File: src/rtl/instr_cache_refill_ctrl.sv
// ---------------------------------------------------------------------------
// instr_cache_refill_ctrl
//
// Refill controller for the instruction cache. On a fetch miss it latches
// the block-aligned miss address, issues one read request to memory, then
// streams the BEATS 64-bit beats of the block to the cache set as registered
// replacement words, each qualified by ic_repl_grant_o. The fetch stall
// (refill_busy_o) is held from the request until the block is complete.
//
// Ports:
//   clk_i            clock
//   reset_i          asynchronous active-low reset
//   miss_i           OR of the cache-set miss indications for this fetch
//   miss_addr_i      fetch PC that missed
//   flush_i          synchronous abort (pipeline redirect)
//   mem_req_o        read request to memory
//   mem_addr_o       block-aligned request address
//   mem_ack_i        memory accepted the request
//   mem_rvalid_i     read beat valid
//   mem_rdata_i      read beat data (beat 0 = lowest address)
//   ic_repl_grant_o  replacement-word strobe to the cache set
//   rep_word_o       replacement word to the cache set
//   refill_busy_o    high in REQ, FILL and DONE (fetch stall)
//   refill_done_o    one-cycle pulse when the block is complete
// ---------------------------------------------------------------------------
module instr_cache_refill_ctrl #(
    parameter int B      = 64,
    parameter int ADDR_W = 32
) (
    input  logic              clk_i,
    input  logic              reset_i,
    input  logic              miss_i,
    input  logic [ADDR_W-1:0] miss_addr_i,
    input  logic              flush_i,
    output logic              mem_req_o,
    output logic [ADDR_W-1:0] mem_addr_o,
    input  logic              mem_ack_i,
    input  logic              mem_rvalid_i,
    input  logic [63:0]       mem_rdata_i,
    output logic              ic_repl_grant_o,
    output logic [63:0]       rep_word_o,
    output logic              refill_busy_o,
    output logic              refill_done_o
);

    localparam int BEATS = B / 8;
    localparam int CNT_W = $clog2(BEATS);

    // Mask of the byte-offset bits within a block; cleared to align the
    // request address.
    localparam logic [ADDR_W-1:0] OFF_MASK = ADDR_W'(B - 1);
    localparam logic [CNT_W-1:0]  LAST_BEAT = CNT_W'(BEATS - 1);

    typedef enum logic [1:0] {
        IDLE = 2'd0,
        REQ  = 2'd1,
        FILL = 2'd2,
        DONE = 2'd3
    } state_t;

    state_t            state_reg, state_next;
    logic [CNT_W-1:0]  cnt_reg,   cnt_next;
    logic [ADDR_W-1:0] addr_reg,  addr_next;
    logic [63:0]       word_reg,  word_next;
    logic              grant_reg, grant_next;

    // ------------------------------------------------------------------
    // State and datapath registers
    // ------------------------------------------------------------------
    always_ff @(posedge clk_i or negedge reset_i) begin
        if (!reset_i) begin
            state_reg <= IDLE;
            cnt_reg   <= '0;
            addr_reg  <= '0;
            word_reg  <= '0;
            grant_reg <= 1'b0;
        end else begin
            state_reg <= state_next;
            cnt_reg   <= cnt_next;
            addr_reg  <= addr_next;
            word_reg  <= word_next;
            grant_reg <= grant_next;
        end
    end

    // ------------------------------------------------------------------
    // Next-state logic
    // ------------------------------------------------------------------
    always_comb begin
        state_next = state_reg;
        cnt_next   = cnt_reg;
        addr_next  = addr_reg;
        word_next  = word_reg;
        // Grant is a one-cycle echo of an accepted beat; it drops unless a
        // beat is taken this cycle.
        grant_next = 1'b0;

        unique case (state_reg)
            IDLE: begin
                if (miss_i && !flush_i) begin
                    addr_next  = miss_addr_i & ~OFF_MASK;
                    cnt_next   = '0;
                    state_next = REQ;
                end
            end

            REQ: begin
                // Beats are only counted in FILL, so any rvalid seen here,
                // including one coincident with the ack, is discarded.
                if (flush_i) begin
                    cnt_next   = '0;
                    state_next = IDLE;
                end else if (mem_ack_i) begin
                    cnt_next   = '0;
                    state_next = FILL;
                end
            end

            FILL: begin
                if (flush_i) begin
                    cnt_next   = '0;
                    state_next = IDLE;
                end else if (mem_rvalid_i) begin
                    word_next  = mem_rdata_i;
                    grant_next = 1'b1;
                    if (cnt_reg == LAST_BEAT) begin
                        cnt_next   = '0;
                        state_next = DONE;
                    end else begin
                        cnt_next = cnt_reg + CNT_W'(1);
                    end
                end
            end

            DONE: begin
                // Single-cycle state; miss_i and flush_i are not looked at.
                state_next = IDLE;
            end

            default: begin
                cnt_next   = '0;
                state_next = IDLE;
            end
        endcase
    end

    // ------------------------------------------------------------------
    // Outputs: all decoded from registered state, no input feedthrough
    // ------------------------------------------------------------------
    assign mem_req_o       = (state_reg == REQ);
    assign mem_addr_o      = addr_reg;
    assign ic_repl_grant_o = grant_reg;
    assign rep_word_o      = word_reg;
    assign refill_busy_o   = (state_reg != IDLE);
    assign refill_done_o   = (state_reg == DONE);

endmodule

File: config.mk
export PLATFORM = ihp-sg13g2
export DESIGN_NAME = instr_cache_refill_ctrl
export DESIGN_NICKNAME = d
export VERILOG_FILES = /design/src/rtl/instr_cache_refill_ctrl.sv
export SDC_FILE = /design/constraint.sdc
export NUM_CORES = 1
export LEC_CHECK = 0
export CAP_MARGIN = 20
export CORE_MARGIN = 25
export CORE_UTILIZATION = 45
export CTS_BUF_LIST = sg13g2_buf_16
export DETAILED_ROUTE_END_ITERATION = 8
export DONT_BUFFER_PORTS = 1
export GPL_TIMING_DRIVEN = 0
export HOLD_SLACK_MARGIN = 0.15
export PLACE_DENSITY_LB_ADDON = 0.08
export SLEW_MARGIN = 15
export SYNTH_ARGS = -nofsm -noshare
export SYNTH_HDL_FRONTEND = slang
export SYNTH_SLANG_ARGS = --single-unit
File: constraint.sdc
create_clock -name clk_i -period 1 [get_ports clk_i]
set_input_delay 0.05 -clock clk_i [delete_from_list [all_inputs] [get_ports clk_i]]
set_output_delay 0.05 -clock clk_i [all_outputs]
set_load 0.1 [all_outputs]
# After elaboration in Yosys (flattened, before gate mapping)
# Cells that the tools add are included.
[classes]
addsub = 1
eq_ne = 8
muxes = 17
bitwise_logic = 1
n_reduce_logical = 9
[ops]
columns = ["op", "count"]
rows = [
  ["two-way mux 3 bit", 6],
  ["two-way mux 2 bit", 6],
  ["one-hot mux 3 bit (3 select lines)", 1],
  ["one-hot mux 2 bit (4 select lines)", 1],
  ["AND reduction 4 bit", 2],
  ["inequality test 3 bit, second input constant", 2],
  ["equality test 2 bit, second input constant", 2],
  ["adder 3 x 1 -> 3 bit, second input constant", 1],
  ["equality test 3 bit, second input constant", 1],
  ["two-way mux 1 bit", 3],
  ["inequality test 3 x 2 -> 1 bit, second input constant", 1],
  ["AND reduction 3 bit", 1],
  ["nonzero test 3 bit", 1],
  ["equality test 2 x 1 -> 1 bit, second input constant", 1],
  ["logical NOT 2 bit", 1],
  ["inequality test 2 bit, second input constant", 1],
  ["AND reduction 2 bit", 1],
  ["nonzero test 2 bit", 1],
  ["logical AND 1 bit", 1],
  ["logical NOT 1 bit", 1],
  ["inverter 1 bit", 1],
]
[totals]
regBits = 96
input_bits = 102
word_cells = 41

# Logic depth before layout (Yosys ltp)
# Gate-level depths: netlist of the first run.
[logic_depth]
depth_word = 5
mapped_depth = 6
depth_no_buf = 4

# Least setup slack after synthesis of the first run
# OpenSTA, ideal clock, no wires.
[synth_path]
path_kind = "reg2reg"
from = "register state_reg[0]"
to = "register state_reg[1]"
setup_ns = 0.125
t_arrival_ns = 1.139
required_time_ns = 0.875
path_slack_ns = -0.264
stages_incl_launch_ff = 5
path_buffers = 0
period_less_slack_ns = 1.264
path_cell_list = "dfrbpq_1 -> inv_1 -> nor2_1 -> nand2_1 -> a21oi_1"
[synth_between]
elab_chain_cells = 3
elab_cells_between_ends = 10
classes_between = "7 x eq/ne; 1 x mux; 2 x reduce/logical"
[synth_rtl]
columns = ["item", "line_no", "rtl"]
rows = [
  ["start, declared", "61", "state_t state_reg, state_next;"],
  ["start signal, assigned", "78", "state_reg <= state_next;"],
  ["equality test 2 x 1 -> 1 bit *", "-", ""],
  ["named net mem_req_o", "35", "output logic mem_req_o,"],
  ["inequality test 3 x 2 -> 1 bit (no source line)", "-", ""],
  ["AND reduction 4 bit (no source line)", "-", ""],
]
# Mark *: on every way through the listed nets, which the timed path passes. The rest lies on a longest branch.
# A chain may end at the register's enable or synchronous reset.

# Worst setup path in the final report of the first run
[layout_path]
from = "register state_reg[0]"
to = "register addr_reg[20] (netlist: mem_addr_o[20])"
[layout_between]
elab_chain_cells = 2
[layout_rtl]
columns = ["item", "line_no", "rtl"]
rows = [
  ["logical NOT 2 bit", "98", "unique case (state_reg)"],
  ["AND reduction 2 bit (no source line)", "-", ""],
  ["end signal, assigned", "80", "addr_reg <= addr_next;"],
  ["end, declared", "63", "logic [ADDR_W-1:0] addr_reg, addr_next;"],
]
# Every way passes these cells.

==> results.tsv, run 1 <==
stage	metric	value	unit
clock_network	clock sink total	96	
routing	Routed WL per cell	40.9	um
synthesis	Synth Register Bits	96	
worst_setup_path	crit path to	mem_addr_o[20]	
routing	DR vias	2357	
routing	Vias/cell	5.92	
die	CORE AREA	15000	um2
synthesis	cells after synthesis	238	
final_layout	Nets	487	
synthesis	Main synth FF type	dfrbpq_1	
min_path	HP Class	in2async	
place	GPL Wtd Cong	0.580	
grt	GRT Util Overall	6.97	%
die	row count	32	
grt	first-pass GRT wire length	22800	um
synthesis	Syn Area/Cell	29.2	um2
synthesis	Synth area leader	dfrbpq_1	
final_layout	max reg flops	64	
die	Starting Density	46.5	%
die	# Taps	0	
routing	Routed WL	16300	um
worst_setup_path	Most Frequent Cell on Critical Path	buf_16	
die	Ports	202	
routing	Metal3 wire length	7190	um
worst_setup_path	worst-path cell chain	or2_2, nand2b_1, buf_8, buf_16, buf_16, mux2_1	
worst_setup_path	crit path kind	reg2reg	
power	peak supply drop	42.2	mV
timing	RSZ-0062 raised after global routing	yes	
synthesis	count of warnings emitted by yosys	1	
timing	Tmin final	1140	ps
timing	Worst Tran Pin Value	478	ps
worst_setup_path	Crit. End Element	register	
timing	Fin Clk Skew	4.01	ps
clock_network	Max Buffers Root-to-Sink	2	
worst_setup_path	R2R depth	6	
grt	vias in the first global route	2645	
synthesis	top cells by count, synth	dfrbpq_1, mux2_1, nor2_1	
timing	Post-Route Hold Slack	-45.9	ps
timing	pins over their fanout limit	1	
worst_setup_path	slowest cell delay on critical path	280	ps
synthesis	Netlist Area Pre-Place	6960	um2
run	reported max-cap violation count	0	
routing	Metal2 wire length	9030	um
timing	max-slew violations	0	
routing	DRT iter0 DRCs	99	
synthesis	Distinct cells, synth	24	
place	IO Port Bufs	0	
grt	largest net degree at the start of global routing	97	
worst_setup_path	CP startpoint kind	register	
timing	Max-slew headroom	81.0	%
worst_setup_path	Critical Path RT	1080	ps
worst_setup_path	Worst Path Max Fanout	8	
worst_setup_path	reg-to-reg startpoint	state_reg[0]	
worst_setup_path	Worst path top cell family by delay	simple AND/OR/NAND/NOR gates	
final_layout	Layout area overhead	46.4	%
synthesis	synth top area cells	dfrbpq_1, mux2_1, mux2_2, buf_8, buf_16	
routing	ANT nets after route	0	
final_layout	fraction of layout cells with a size suffix above 1	15.3	%
worst_setup_path	r2r endpoint	mem_addr_o[20]	
run_status	failing checks	negative hold slack, max-fanout violations, negative setup slack	
clock_network	Clock Pin Slew Worst Setup and Hold Paths	20	ps
clock_network	TritonCTS buffer count	17	
timing	Fin. Hold Viols	96	
power	Leak	429	nW
place	DPL Wire Length	11200	um
worst_setup_path	Worst Path Buf+Inv	3	
timing	final setup violation count	93	
clock_network	CTS tree	built	
die	die area	30400	um2
final_layout	Diodes inserted	0	
clock_network	root buffer cell	buf_16	
clock_network	H-tree lvl count	4	
timing	fmax	0.879	GHz
synthesis	most frequent cell after synthesis	dfrbpq_1	
synthesis	top-area cell type share of the netlist area	67.6	%
worst_setup_path	Critical Path AT	1220	ps
worst_setup_path	Critical Path Start	state_reg[0]	
synthesis	sequential share of the synthesized area	67.6	%
timing	Period Utilization, post-route	114	%
die	Die Span Y	174	um
worst_setup_path	Levels on crit path	6	
run_status	outcome	finished with violations	
final_layout	post-layout util	68.0	%
routing	routed wl Metal4	34	um
power	Power Dens Cells	1690	nW/um2
worst_setup_path	critical path's slowest cell	or2_2	
place	dpl ws	-726	ps
routing	first-pass iteration count of the detailed router	4	
die	Die Wd	174	um
grt	initial antenna violation count	0	
routing	number of remaining DRC errors	0	
worst_setup_path	R2R Setup Slk	-140	ps
timing	final setup margin	-138	ps
clock_network	Clock Latency Late Sink	210	ps
grt	total gr overflow	0	
-- worst register-to-register path: cells and delay by family, from the launching register on --
| kind | cells | stage delay [ps] |
|---|---|---|
| AND/OR/NAND/NOR | 2 | 440 |
| multiplexers | 1 | 130 |
| buffers and inverters | 3 | 250 |
| flip-flops | 1 | 190 |
-- how the worst min path moves through the flow --
stage / start / end / slack (ps)
final: reset_i / mem_addr_o[11] / -50
after global routing: reset_i / mem_addr_o[11] / -30
after CTS: flush_i / state_reg[1] / -120
after detailed placement: flush_i / state_reg[1] / 110
after global placement: flush_i / state_reg[1] / 110
after floorplan: flush_i / state_reg[1] / 100
-- power breakdown --
part	internal (mW)	total [mW]	switching, mW
clock network	2.50	3.67	1.17
registers	7.00	12.1	5.14
logic	1.01	1.40	0.391
-- cell families (layout without fill, tap and decap cells) --
family                 Yosys count  in the layout  share of synthesized area (%)
flip-flops                      96             96                           67.6
multiplexers                    90             90                           23.6
AND/OR/NAND/NOR                 22             22                           2.76
buffers and inverters           18            173                           4.33
AO/OA/AOI/OAI                   11             11                           1.59
other                            1              6                          0.104
-- per-stage QoR --
stage / hold slack (ps) / total power, mW / cells / setup TNS (ps) / instance area [um2]
4_1_cts: -121 / 17.3 / 385 / -3620 / 9820
2_1_floorplan: 103 / 12.8 / 243 / -1060 / 7030
6_report: -45.9 / 17.2 / 398 / -8900 / 10200
3_3_place_gp: 111 / 13.3 / 243 / -5860 / 7030
3_5_place_dp: 111 / 13.3 / 252 / -30450 / 7100
5_1_grt: -30.1 / 17.7 / 398 / -12100 / 10200
-- layout make-up --
| cell class | instances | area (um2) |
|---|---|---|
| fillers | 573 | 4790 |
| flip-flops and latches | 96 | 4710 |
| repair buffers | 124 | 2210 |
| multi-input cells | 123 | 1950 |
| clock buffers | 17 | 771 |
| plain buffers | 15 | 408 |
| clock inverters | 15 | 81.6 |
| tie cells | 6 | 43.5 |
| inverters | 2 | 12.7 |
-- cells in the final DEF, fill, tap and decap left out, types with 6 or more instances in the layout --
cell           count
dfrbpq_1          94
dlygate4sd3_1     94
mux2_1            84
buf_16            34
inv_1             16
buf_1             15
buf_2              7
buf_8              6
mux2_2             6
tielo              6
-- per-layer routing --
layer,share of wire [%],track usage (%),vias up
Metal5,0,0,-
Metal1,-,-,1214
Metal4,0.21,0,0
Metal3,44,11.1,11
Metal2,56,17.5,1132
-- timing repair --
action / in CTS / in global routing
setup buffers: 10 / 11
endpoints found under the setup margin: 94 / 77
gates resized for setup: 37 / 20
hold buffers: 91 / 3
pin swaps: 2 / 4
endpoints found under the hold margin: 191 / 100
Power figures use the tool's default switching activity.
==> run 2: changes to the inputs <==
Settings changed: CORE_ASPECT_RATIO set to 0.75, MAX_ROUTING_LAYER set to Metal4.
Clock period 1 ns to 1.4 ns, I/O delays scaled along.
==> run 2 against run 1 <==
Clock-buffer cell count stayed put. Clock skew is 2.0 ps higher. The run ends with negative hold slack, max-fanout violations unresolved. Critical path type is now in2reg. Core utilization is 5.7 points lower. Register-to-register slack better by 230 ps.
==> results.tsv, run 2 (synthesized netlist as in run 1, its figures left out) <==
stage	metric	value	unit	change
power	Comb pwr share	7.6	%	-0.5 points
timing	Fin Clk Skew	6.00	ps	+1.99 ps
routing	ANT nets after route	0		unchanged
timing	Tmin final	1330	ps	
routing	Vias/cell	6.05		+2.2%
power	Clk pwr share	20.9	%	-0.4 points
run_status	failing checks	negative hold slack, max-fanout violations		
timing	final setup violation count	0		-100%
timing	RSZ-0062 raised after global routing	no		
place	IO Port Bufs	0		unchanged
power	part of the power in registers	71.5	%	+1.0 points
final_layout	fraction of layout cells with a size suffix above 1	12.6	%	-2.8 points
grt	vias in the first global route	2514		-5.0%
clock_network	root buffer cell	buf_16		
clock_network	CTS tree	built		
place	DPL Wire Length	11000	um	-1.8%
run	reported max-cap violation count	0		unchanged
clock_network	Hold Buf Count CTS	96		+5.5%
grt	GRT Util Overall	9.59	%	+2.6 points
power	switching share of power	39.0	%	about the same
die	Ports	202		unchanged
routing	Routed WL	16100	um	-1.1%
grt	initial antenna violation count	0		unchanged
min_path	HP Class	in2async		
worst_setup_path	slowest cell delay on critical path	400	ps	+120 ps
worst_setup_path	crit path kind	in2reg		
place	Placed Cells	252		unchanged
die	CORE AREA	15100	um2	+1.1%
final_layout	commonest non-fill, non-tap cell in the layout	dlygate4sd3_1		
clock_network	TritonCTS buffer count	17		unchanged
grt	first-pass GRT wire length	22000	um	-3.6%
final_layout	Layout area overhead	35.6	%	
grt	total gr overflow	0		unchanged
worst_setup_path	Crit. End Element	register		
timing	pins over their fanout limit	1		unchanged
worst_setup_path	Critical Path RT	1480	ps	+400 ps
die	die area	30500	um2	+0.42%
worst_setup_path	Critical Path AT	1410	ps	+190 ps
clock_network	H-tree lvl count	4		unchanged
power	Int Power	7.41	mW	-29%
die	Die Span Y	158	um	-9.6%
routing	DRT iter0 DRCs	101		+2.0%
die	Die Wd	194	um	+11%
die	row count	28		-13%
final_layout	Post-Layout Cell Count	366		-8.0%
worst_setup_path	CP startpoint kind	input pin		
routing	first-pass iteration count of the detailed router	5		+1
routing	Routed WL per cell	44.0	um	+7.6%
timing	max-slew violations	0		unchanged
final_layout	Diodes inserted	0		unchanged
timing	Max-slew headroom	81.0	%	about the same
final_layout	max reg flops	64		unchanged
run_status	outcome	finished with violations		
power	Power Dens Cells	1290	nW/um2	-24%
timing	fmax	0.753	GHz	
final_layout	most frequent cells in the layout	dlygate4sd3_1, dfrbpq_1, mux2_1		
clock_network	clock sink total	96		unchanged
routing	DR vias	2215		-6.0%
grt	largest net degree at the start of global routing	97		unchanged
power	peak supply drop	12.8	mV	-70%
timing	Worst Tran Pin Value	477	ps	-0.281 ps
clock_network	Clock Pin Slew Worst Setup and Hold Paths	20	ps	about the same
worst_setup_path	Worst Path Max Fanout	8		unchanged
clock_network	Clock Latency Late Sink	210	ps	about the same
timing	Fin. Hold Viols	65		-32%
worst_setup_path	Worst Path Buf+Inv	4		+1
final_layout	Nets	470		-3.5%
worst_setup_path	critical path's slowest cell	dlygate4sd3_1		
die	Starting Density	46.0	%	-0.49 points
power	net switching power	4.73	mW	-29%
place	GPL Wtd Cong	0.697		+20%
power	Design Power	12.1	mW	-29%
routing	number of remaining DRC errors	0		unchanged
final_layout	post-layout util	62.3	%	-5.7 points
worst_setup_path	worst-path cell chain	dlygate4sd3_1, nand2b_1, nor2_2, buf_2, buf_8, buf_1, mux2_1		
timing	Sum Neg Setup Slack	0	ps	+8900 ps
timing	Period Utilization, post-route	94.9	%	
power	Leak	470	nW	+9.4%
die	# Taps	0		unchanged
timing	Post-Route Hold Slack	-31.5	ps	+14.5 ps
worst_setup_path	Worst path top cell family by delay	buffers and inverters		
clock_network	Max Buffers Root-to-Sink	2		unchanged
[run 2: cell count changes in the layout (fill, tap and decap cells not counted), moves of 2 or more]
cell | before | now
inv_1 | 16 | 2
dlygate4sd3_1 | 94 | 96
buf_4 | 0 | 4
buf_1 | 15 | 9
buf_16 | 34 | 19
[run 2: power groups by stage]
stage	combinational, mW	clock, mW	sequential (mW)
floorplan	0.655	0	8.46
global placement	0.711	0	8.74
detailed placement	0.734	0	8.72
CTS	0.899	2.57	8.71
global route	0.989	2.66	8.80
finish	0.918	2.54	8.69
[run 2: worst paths after layout]
path	start	endpoint	slack (ps)	depth (start not counted)
min reg2reg	cnt_reg[1]	cnt_reg[1]	300	2
max in group asynchronous	reset_i	rep_word_o[57]	1370	0
max reg2reg	state_reg[1]	mem_addr_o[27]	90	6
min	reset_i	mem_addr_o[28]	-30	0
max	flush_i	rep_word_o[13]	70	7
min in group clk_i	flush_i	cnt_reg[1]	160	4
[run 2: layout make-up]
type | count | area, um2
flip-flops and latches | 96 | 4710
clock buffers | 17 | 771
repair buffers | 106 | 1660
tie cells | 6 | 43.5
fillers | 615 | 5700
inverters | 2 | 10.9
plain buffers | 16 | 296
multi-input cells | 123 | 1950
[run 2: through the flow]
| stage | setup slack (ps) | cell area [um2] | hold WS [ps] |
|---|---|---|---|
| 2_1_floorplan | 136 | 6990 | 123 |
| 3_3_place_gp | 6.69 | 6990 | 132 |
| 3_5_place_dp | -375 | 7060 | 131 |
| 4_1_cts | 0.600 | 9420 | 1.93 |
| 5_1_grt | 11.1 | 9440 | -18.5 |
| 6_report | 71.7 | 9440 | -31.5 |
[run 2: per-layer routing]
layer	GRT usage, %	wire, um
Metal5	-	0
Metal4	0	19
Metal3	11.6	7530
Metal2	16.6	8540
[run 2: repair_timing]
item                                    in CTS  in global routing
gates resized for setup                      6                  6
endpoints found under the setup margin      41                 49
pin swaps                                    2                  1
endpoints found under the hold margin      190                 87
setup buffers                                1                  0
[run 2: worst register-to-register path, stage by stage, from the launching register on]
cell,delay (ps)
dfrbpq_2,220
or2_2,260
nand2b_1,140
buf_4,130
buf_4,110
buf_2,140
mux2_1,180
==> run 3: changes to the inputs <==
Settings changed: RECOVER_POWER set to 50, SETUP_SLACK_MARGIN set to 0.5.
==> run 3 against run 2 <==
The flow still finishes with violations (negative hold slack, max-fanout violations). Global-route usage shrank 0.081 points. Non-clock buffer count grew 13. Sequential share of layout area shrank 2.8 points. Clock-buffer cell count is the same. Critical endpoint is now mem_addr_o[21]. Highest routed layer unchanged.
==> results.tsv, run 3 (synthesized netlist as in run 1, its figures left out) <==
stage	metric	value	unit	change
routing	Metal3 wire length	7320	um	-2.7%
worst_setup_path	Worst Path Max Fanout	8		unchanged
power	Design Power	12.3	mW	+1.1%
clock_network	H-tree lvl count	4		unchanged
die	Die Span Y	158	um	unchanged
final_layout	Diodes inserted	0		unchanged
min_path	HP Class	in2reg		
timing	Post-Route Hold Slack	-87.2	ps	-55.7 ps
final_layout	Nets	483		+2.8%
die	Ports	202		unchanged
place	DPL Wire Length	11100	um	+0.60%
worst_setup_path	Most Frequent Cell on Critical Path	buf_16		
power	Leak	444	nW	-5.4%
timing	Tmin final	1150	ps	-183 ps
timing	Fin Clk Skew	9.07	ps	+3.07 ps
clock_network	Hold Buf Count CTS	92		-4.2%
final_layout	Layout area overhead	43.8	%	
clock_network	CTS tree	built		
place	IO Port Bufs	0		unchanged
run_status	outcome	finished with violations		
clock_network	Max Buffers Root-to-Sink	2		unchanged
routing	Metal2 wire length	8770	um	+2.7%
worst_setup_path	crit path kind	reg2reg		
timing	Fin. Hold Viols	30		-54%
worst_setup_path	critical path's slowest cell	or2_2		
final_layout	most frequent cells in the layout	dfrbpq_1, dlygate4sd3_1, mux2_1		
timing	RSZ-0062 raised after global routing	yes		
timing	Max-slew headroom	80.4	%	-0.52 points
timing	fmax	0.873	GHz	+16%
die	die area	30500	um2	unchanged
final_layout	commonest non-fill, non-tap cell in the layout	dfrbpq_1		
clock_network	TritonCTS buffer count	17		unchanged
routing	routed wl Metal4	27	um	+42%
worst_setup_path	slowest cell delay on critical path	280	ps	-120 ps
final_layout	area of the multi-input gates	1970	um2	+0.84%
routing	Routed WL per cell	41.0	um	-6.7%
routing	number of remaining DRC errors	0		unchanged
timing	pins over their fanout limit	1		unchanged
timing	final setup violation count	0		unchanged
routing	DR vias	2322		+4.8%
clock_network	root buffer cell	buf_16		
grt	first-pass GRT wire length	22100	um	+0.69%
routing	first-pass iteration count of the detailed router	4		-1
die	CORE AREA	15100	um2	unchanged
die	row count	28		unchanged
die	# Taps	0		unchanged
die	Die Wd	194	um	unchanged
worst_setup_path	worst-path cell chain	or2_2, nand2b_1, buf_8, buf_16, buf_16, mux2_1		
grt	initial antenna violation count	0		unchanged
power	peak supply drop	7.29	mV	-43%
timing	Period Utilization, post-route	81.8	%	-13 points
run_status	failing checks	negative hold slack, max-fanout violations		
clock_network	Clock Pin Slew Worst Setup and Hold Paths	30	ps	about the same
die	Starting Density	46.0	%	unchanged
run	reported max-cap violation count	0		unchanged
worst_setup_path	Critical Path AT	1230	ps	-180 ps
final_layout	fraction of layout cells with a size suffix above 1	16.0	%	+3.5 points
clock_network	clock sink total	96		unchanged
grt	vias in the first global route	2642		+5.1%
clock_network	Clock Latency Late Sink	220	ps	about the same
place	GPL Wtd Cong	0.724		+3.8%
grt	total gr overflow	0		unchanged
power	Power Dens Cells	1230	nW/um2	-4.6%
timing	max-slew violations	0		unchanged
timing	Worst Tran Pin Value	490	ps	+13.2 ps
routing	Vias/cell	5.91		-2.4%
routing	DRT iter0 DRCs	91		-9.9%
worst_setup_path	Crit. End Element	register		
grt	largest net degree at the start of global routing	97		unchanged
grt	GRT Util Overall	9.51	%	-0.081 points
routing	Routed WL	16100	um	+0.21%
worst_setup_path	CP startpoint kind	register		
routing	ANT nets after route	0		unchanged
worst_setup_path	Critical Path RT	1480	ps	about the same
final_layout	Sequential Area	4710	um2	unchanged
final_layout	max reg flops	64		unchanged
final_layout	fill cell count	608		-1.1%
run 3: cell count changes in the layout (fill, tap and decap cells not counted), sizes merged:
cell         before  now
buf              43   60
dlygate4sd3      96   92
inv               2   16
run 3: path summary, 6_finish.rpt:
| kind | start | endpoint | slack, ps | depth (start not counted) |
|---|---|---|---|---|
| setup / recovery | state_reg[0] | mem_addr_o[21] | 250 | 6 |
| hold / removal | flush_i | state_reg[1] | -90 | 1 |
| setup reg to reg | state_reg[0] | mem_addr_o[21] | 250 | 6 |
| hold reg to reg | cnt_reg[1] | cnt_reg[1] | 300 | 2 |
| max in group asynchronous | reset_i | state_reg[0] | 1360 | 0 |
| min in group asynchronous | reset_i | mem_addr_o[24] | -40 | 0 |
run 3: critical path: cells and delay by family (launching register included):
kind / cells / cell delay [ps]
buffers and inverters: 3 / 250
flip-flops: 1 / 190
multiplexers: 1 / 130
AND/OR/NAND/NOR: 2 / 440
run 3: layer usage:
metal   vias to the layer above  global-route usage (%)  share of wire, %
Metal3                        6                    11.1                45
Metal5                        -                       -                 0
Metal4                        0                       0              0.17
Metal1                     1204                       -                 -
Metal2                     1112                    17.0                54
run 3: final cells by class:
| type | instances | share of cell area [%] |
|---|---|---|
| plain buffers | 16 | 3.66 |
| clock buffers | 17 | 7.71 |
| clock inverters | 14 | 0.762 |
| inverters | 2 | 0.109 |
| multi-input cells | 123 | 19.7 |
| flip-flops and latches | 96 | 47.0 |
| tie cells | 6 | 0.435 |
| repair buffers | 119 | 20.6 |
run 3: timing repair:
item,CTS,global route
setup buffers,15,3
hold endpoints to repair,191,81
endpoints found under the setup margin,97,97
pin swaps,7,2
gates resized for setup,45,4
run 3: per-stage QoR:
stage	setup WS, ps	area (um2)	utilization, %	std cells	TNS (ps)
global placement	263	7080	46.8	243	0
floorplan	350	7080	-	243	0
finish	255	10000	66.1	393	0
detailed placement	-325	7150	47.2	252	-5050
CTS	270	9960	65.8	390	0
global route	238	10000	66.1	393	0
run 3: report_power, final:
part	internal, mW	switching, mW
registers	5.00	3.67
clock network	1.78	0.834
logic	0.714	0.283
total	7.50	4.79
